==> config.mk <==
export PLATFORM = asap7
export DESIGN_NAME = multiport_regfile
export DESIGN_NICKNAME = d
export VERILOG_FILES = /design/src/rtl/regfile_pkg.sv /design/src/rtl/regfile_read_port.sv /design/src/rtl/multiport_regfile.sv
export SDC_FILE = /design/constraint.sdc
export NUM_CORES = 2
export LEC_CHECK = 0
export BUFFER_PORTS_ARGS = -buffer_cell BUFx2_ASAP7_75t_R
export CAP_MARGIN = 10
export CORE_MARGIN = 2
export CORE_UTILIZATION = 50
export CORNER = TC
export DETAILED_ROUTE_END_ITERATION = 6
export PLACE_DENSITY = 0.64
export SYNTH_ARGS = -nofsm -noshare
export SYNTH_HDL_FRONTEND = slang
export SYNTH_SLANG_ARGS = --single-unit
==> constraint.sdc <==
# times in ps, capacitances in fF
create_clock -name clk -period 530 [get_ports clk]
set_clock_uncertainty 20 [all_clocks]
set_input_delay 106 -clock clk [delete_from_list [all_inputs] [get_ports clk]]
set_output_delay 106 -clock clk [all_outputs]
set_load 5 [all_outputs]
==> src/rtl/regfile_pkg.sv <==
// Shared types and helpers for the multiport register file: the clear/run state
// encoding, default geometry, and the packed-port slice offset used by every file.
package regfile_pkg;

  typedef enum logic {
    CLEAR = 1'b0,
    RUN   = 1'b1
  } rf_state_e;

  localparam int DEF_DATA_W = 32;
  localparam int DEF_ADDR_W = 5;

  // Low bit of port 'port' inside a bus that packs ports of 'width' bits each.
  function automatic int slice_lo(input int port, input int width);
    return port * width;
  endfunction

endpackage

==> src/rtl/regfile_read_port.sv <==
// One combinational read port: array select, same-cycle write bypass (only when
// REGFILE_BYPASS_EN is defined), and zero masking for r0 and for the clear phase.
module regfile_read_port
  import regfile_pkg::*;
#(
  parameter int DATA_W   = DEF_DATA_W,
  parameter int ADDR_W   = DEF_ADDR_W,
  parameter int ZERO_REG = 1
) (
  input  logic                run,
  input  logic [ADDR_W-1:0]   addr,
  input  logic [DATA_W-1:0]   regs [2**ADDR_W],
  input  logic [1:0]          wr_en,
  input  logic [2*ADDR_W-1:0] wr_addr,
  input  logic [2*DATA_W-1:0] wr_data,
  output logic [DATA_W-1:0]   data
);

`ifndef REGFILE_BYPASS_EN
  logic unused_wr;
  assign unused_wr = ^{wr_en, wr_addr, wr_data};
`endif

  always_comb begin
    // NOTE: every variable assigned in always_comb gets a default first; a path
    // that leaves it unassigned would infer a latch.
    data = regs[addr];
`ifdef REGFILE_BYPASS_EN
    // Port 1 is tested last so it overrides port 0 when both match.
    if (wr_en[0] && wr_addr[slice_lo(0, ADDR_W) +: ADDR_W] == addr)
      data = wr_data[slice_lo(0, DATA_W) +: DATA_W];
    if (wr_en[1] && wr_addr[slice_lo(1, ADDR_W) +: ADDR_W] == addr)
      data = wr_data[slice_lo(1, DATA_W) +: DATA_W];
`endif
    // The mask comes last so it also suppresses any bypass onto r0 or during clear.
    if (!run || (ZERO_REG != 0 && addr == '0))
      data = '0;
  end

endmodule

==> src/rtl/multiport_regfile.sv <==
// NUM_RD-read / 2-write register file with optional hardwired r0 and a clear
// sequencer that zeroes the array after reset or on clear_req.
// Optional same-cycle write-to-read bypass: define REGFILE_BYPASS_EN.
module multiport_regfile
  import regfile_pkg::*;
#(
  parameter int DATA_W   = DEF_DATA_W,
  parameter int ADDR_W   = DEF_ADDR_W,
  parameter int NUM_RD   = 2,
  parameter int ZERO_REG = 1
) (
  input  logic                     clk,
  input  logic                     rst,
  input  logic [NUM_RD*ADDR_W-1:0] rd_addr,
  output logic [NUM_RD*DATA_W-1:0] rd_data,
  input  logic [1:0]               wr_en,
  input  logic [2*ADDR_W-1:0]      wr_addr,
  input  logic [2*DATA_W-1:0]      wr_data,
  input  logic                     clear_req,
  output logic                     ready
);

  localparam int                NUM_REGS = 2**ADDR_W;
  localparam logic [ADDR_W-1:0] LAST_IDX = '1;

  rf_state_e         state, state_next;
  logic [ADDR_W-1:0] clr_idx;
  logic              run;

  logic [DATA_W-1:0] regs [NUM_REGS];

  logic [ADDR_W-1:0] wa0, wa1;
  logic [DATA_W-1:0] wd0, wd1;
  logic              we0, we1;

  assign run = (state == RUN);

  // State register and clear counter.
  always_ff @(posedge clk) begin
    // NOTE: sequential state uses non-blocking assignments so every flop samples
    // pre-edge values regardless of statement order.
    if (rst) begin
      state   <= CLEAR;
      clr_idx <= '0;
    end else begin
      state <= state_next;
      if (state == CLEAR)
        clr_idx <= clr_idx + 1'b1;
      else if (clear_req)
        clr_idx <= '0;
    end
  end

  always_comb begin
    state_next = state;
    unique case (state)
      CLEAR:   if (clr_idx == LAST_IDX) state_next = RUN;
      RUN:     if (clear_req)           state_next = CLEAR;
      default:                          state_next = CLEAR;
    endcase
  end

  always_comb begin
    ready = (state == RUN);
  end

  assign wa0 = wr_addr[slice_lo(0, ADDR_W) +: ADDR_W];
  assign wa1 = wr_addr[slice_lo(1, ADDR_W) +: ADDR_W];
  assign wd0 = wr_data[slice_lo(0, DATA_W) +: DATA_W];
  assign wd1 = wr_data[slice_lo(1, DATA_W) +: DATA_W];

  // Port 0 is dropped on an address collision so port 1 wins unambiguously.
  assign we0 = run && !rst && wr_en[0]
               && !(ZERO_REG != 0 && wa0 == '0)
               && !(wr_en[1] && wa1 == wa0);
  assign we1 = run && !rst && wr_en[1]
               && !(ZERO_REG != 0 && wa1 == '0);

  // NOTE: the array is deliberately left out of reset; the clear sequencer
  // zeroes it one entry per cycle so it maps onto plain RAM/flop arrays.
  always_ff @(posedge clk) begin
    if (!rst && state == CLEAR)
      regs[clr_idx] <= '0;
    if (we0)
      regs[wa0] <= wd0;
    if (we1)
      regs[wa1] <= wd1;
  end

  for (genvar k = 0; k < NUM_RD; k++) begin : g_rd
    regfile_read_port #(
      .DATA_W   (DATA_W),
      .ADDR_W   (ADDR_W),
      .ZERO_REG (ZERO_REG)
    ) u_rd (
      .run     (run),
      .addr    (rd_addr[slice_lo(k, ADDR_W) +: ADDR_W]),
      .regs    (regs),
      .wr_en   (wr_en),
      .wr_addr (wr_addr),
      .wr_data (wr_data),
      .data    (rd_data[slice_lo(k, DATA_W) +: DATA_W])
    );
  end

endmodule
==> reports/metrics.csv <==
stage,metric,value,unit
die,initial_utilization,50.3,%
yosys,ys_warn_count,1,
critical_path,cp-endpoint,rd_data[15],
yosys,netlist_area,952,µm²
timing,relSlewSlack,28.3,%
drt,wl_m4,8430,µm
status,failed_checks,setup timing,
yosys,synth-async-reset-ratio,0,%
timing,maxClockFrequency,1840,MHz
die,fp.dieH,47.6,µm
flow_run,cap_violations,0,
timing,worstMarginPinSlew,230,ps
critical_path,arrival,417,ps
timing,min_period_over_period,102,%
power,leakage,1.02,µW
drt,first_pass_iters,6,
critical_path,cp_max_fo,24,
die,core_area,1890,µm²
cts,cts_root_buf,BUFx16f,
critical_path,cp-end-kind,output pin,
critical_path,path_cells,BUFx3 > AND2x4 > BUFx10 > OA211x2 > AO21x1 > OA33x2 > AO32x1 > BUFx3,
layout,drive_gt1_share,31.1,%
critical_path,crit_top_cell,BUFx3,
worst_hold_path,min_path_type,primary input to flop,
cts,clock_sinks,1030,
layout,stdcell_count,8291,
layout,area_growth,5.52,%
critical_path,critPathLaunchType,primary input,
cts,cts_buffer_depth,3,
timing,drv_slew,0,
timing,tns,-127,ps
cts,cts_tree,built,
global_route,grt_usage,20.0,%
layout,fin_util,53.0,%
yosys,yosysTopAreaCellShare,31.5,%
critical_path,rrSetupSlack,86,ps
placement,port_buffers,153,
yosys,synth_nets,8182,
die,ioPinCount,154,
drt,drt_iter0_drc,3725,
timing,setup_ws,-12.5,ps
die,die-width,47.6,µm
drt,top_layer,M7,
yosys,synth_ff_type,DFFHQNx1,
layout,antennaDiodeCount,0,
yosys,synth_cell_types,41,
placement,pre_cts_ws,-27.0,ps
timing,min_period,543,ps
global_route,grt_pass1_vias,71620,
die,dieArea,2270,µm²
drt,wl_per_cell,4.94,µm
critical_path,cp_top_family,compound AO/OA/AOI/OAI gates,
critical_path,r2r-end,regs[829],
placement,place.gp.congestion,0.644,
placement,dpl.cell_count,8095,
critical_path,cp_data_required_time,404,ps
layout,multiInputGateArea,531,µm²
timing,setup-violations-final,34,
drt,viasPerCell,11.1,
drt,wl_m3,18700,µm
drt,via_count,91637,
timing,hold_viol_final,0,
timing,rsz0062_at_grt,yes,
critical_path,slowest_stage,OA211x2,
layout,fill_cells,9910,
yosys,synth-seq-cells,1030,
status,status,finished with violations,
yosys,ys_seq_area_share,31.5,%
power,p_per_area,5300,nW/µm²
global_route,grt_pass1_wl,52900,µm
drt,wl,40900,µm
placement,hpwl,24500,µm
drt,drc,0,
yosys,synth_top_area_cell,DFFHQNx1,
critical_path,cp.depth,8,
power,vdd_ir_drop_max,4590,µV
yosys,syn_avg_cell_area,0.118,µm²
yosys,synth.area.top_cells,"DFFHQNx1, OA211x2, AO221x1, AO21x1, NAND2x1",
die,num_rows,161,
cts,clk_pin_slew,17,ps
critical_path,worst-path-buf-inv,3,
critical_path,worstSetupPathType,primary input to output pin,
yosys,syn_inst,8093,
cts,clk_latency,102,ps
cts,htreeDepth,2,
layout,finalNetCount,7931,
critical_path,max_stage_delay,54,ps
cts,cts_buffers,59,
critical_path,reg2reg_depth,7,
drt,wl_m2,10700,µm
drt,ant_nets,0,
critical_path,reg2reg_from,ready,
global_route,grt_start_max_net_pins,67,
critical_path,critPathLaunch,rd_addr[1],
layout,register_area,300,µm²
global_route,overflow,0,
[flip-flops by register name, summed over array words and instances, names as in the netlist]
register / count
clr_idx: 5
regs: 1024
ready: 1
[through the flow]
stage	cell area [µm²]	total power, µW	hold slack, ps
final	1000	5320	17.3
after CTS	988	5230	2.04
after global placement	953	3110	34.5
after global routing	1000	5360	10.8
after detailed placement	953	3120	34.5
after floorplan	952	2980	33.0
[worst min-delay path by stage]
stage               startpoint          to  slack (ps)  cells after the start
floorplan           regs[1023]  regs[1023]          33                      1
global placement     regs[998]   regs[998]          35                      1
detailed placement  regs[1020]  regs[1020]          34                      1
CTS                  clear_req       ready           2                      3
global route         clear_req       ready          11                      3
finish               clear_req       ready          17                      3
[worst reg2reg max path: stages (launching register included)]
cell and delay [ps]:
DFFHQNx1 60, BUFx3 35, NOR2x1 48, AND5x1 58
AND2x2 58, AOI221x1 46, BUFx6f 43, AO221x1 62
[synth_stat cells (all sizes together), types with 7 or more instances]
| cell type | instances |
|---|---|
| OR3 | 11 |
| OA33 | 128 |
| OR2 | 8 |
| AO32 | 392 |
| NOR2 | 317 |
| DFFHQN | 1030 |
| BUF | 997 |
| AND4 | 17 |
| OR5 | 9 |
| AND5 | 14 |
| OA211 | 866 |
| OA31 | 7 |
| AND3 | 280 |
| AO21 | 839 |
| AO221 | 665 |
| NAND2 | 783 |
| INV | 1058 |
| OA21 | 263 |
| AND2 | 356 |
| AOI221 | 10 |
[layout by cell type, fill, tap and decap left out, drive strengths merged, types with 11 or more instances in the layout]
cell type / count
INV: 1071
DFFHQN: 1030
OA211: 866
AO21: 839
NAND2: 783
BUF: 779
AO221: 665
AO32: 392
AND2: 356
NOR2: 317
AND3: 280
OA21: 263
OA33: 128
AND4: 17
AND5: 14
OR3: 11
[what timing repair did]
item,4_1_cts,5_1_grt
setup buffers,0,60
cloned,0,29
pin swaps,6,38
endpoints found under the hold margin,2,0
resized for setup,56,166
setup endpoints to repair,50,60
hold buffers,2,0
[per-layer routing]
layer | vias to the layer above | global-route usage, %
M7 | - | 0.270
M6 | 26 | 0.0402
M5 | 112 | 8.55
M4 | 2103 | 9.82
M3 | 11950 | 39.7
M2 | 48659 | 39.9
M1 | 28787 | -
[layout make-up]
| type | instances | area share (%) |
|---|---|---|
| Sequential cell | 1030 | 29.9 |
| Inverter | 1058 | 4.64 |
| Clock buffer | 94 | 3.09 |
| Tap cell | 403 | 1.17 |
| Multi-Input combinational cell | 5008 | 52.9 |
| Timing Repair Buffer | 685 | 8.19 |
| Clock inverter | 13 | 0.119 |
[power breakdown]
part	leakage [µW]	internal, µW	switching (µW)	total, µW
Clock	0.0509	1300	908	2210
Combinational	0.748	310	429	740
Sequential	0.226	2350	21.9	2370
Total	1.02	3960	1360	5320
[logic make-up (layout without fill, tap and decap cells)]
| logic type | after synthesis | after routing | synth area share, % |
|---|---|---|---|
| AO/OA/AOI/OAI | 3199 | 3199 | 38.9 |
| XOR/XNOR | 3 | 3 | 0.0536 |
| AND/OR/NAND/NOR | 1806 | 1806 | 16.8 |
| buffers and inverters | 2055 | 1850 | 12.7 |
| flip-flops | 1030 | 1030 | 31.5 |
Power figures use the tool's default switching activity.
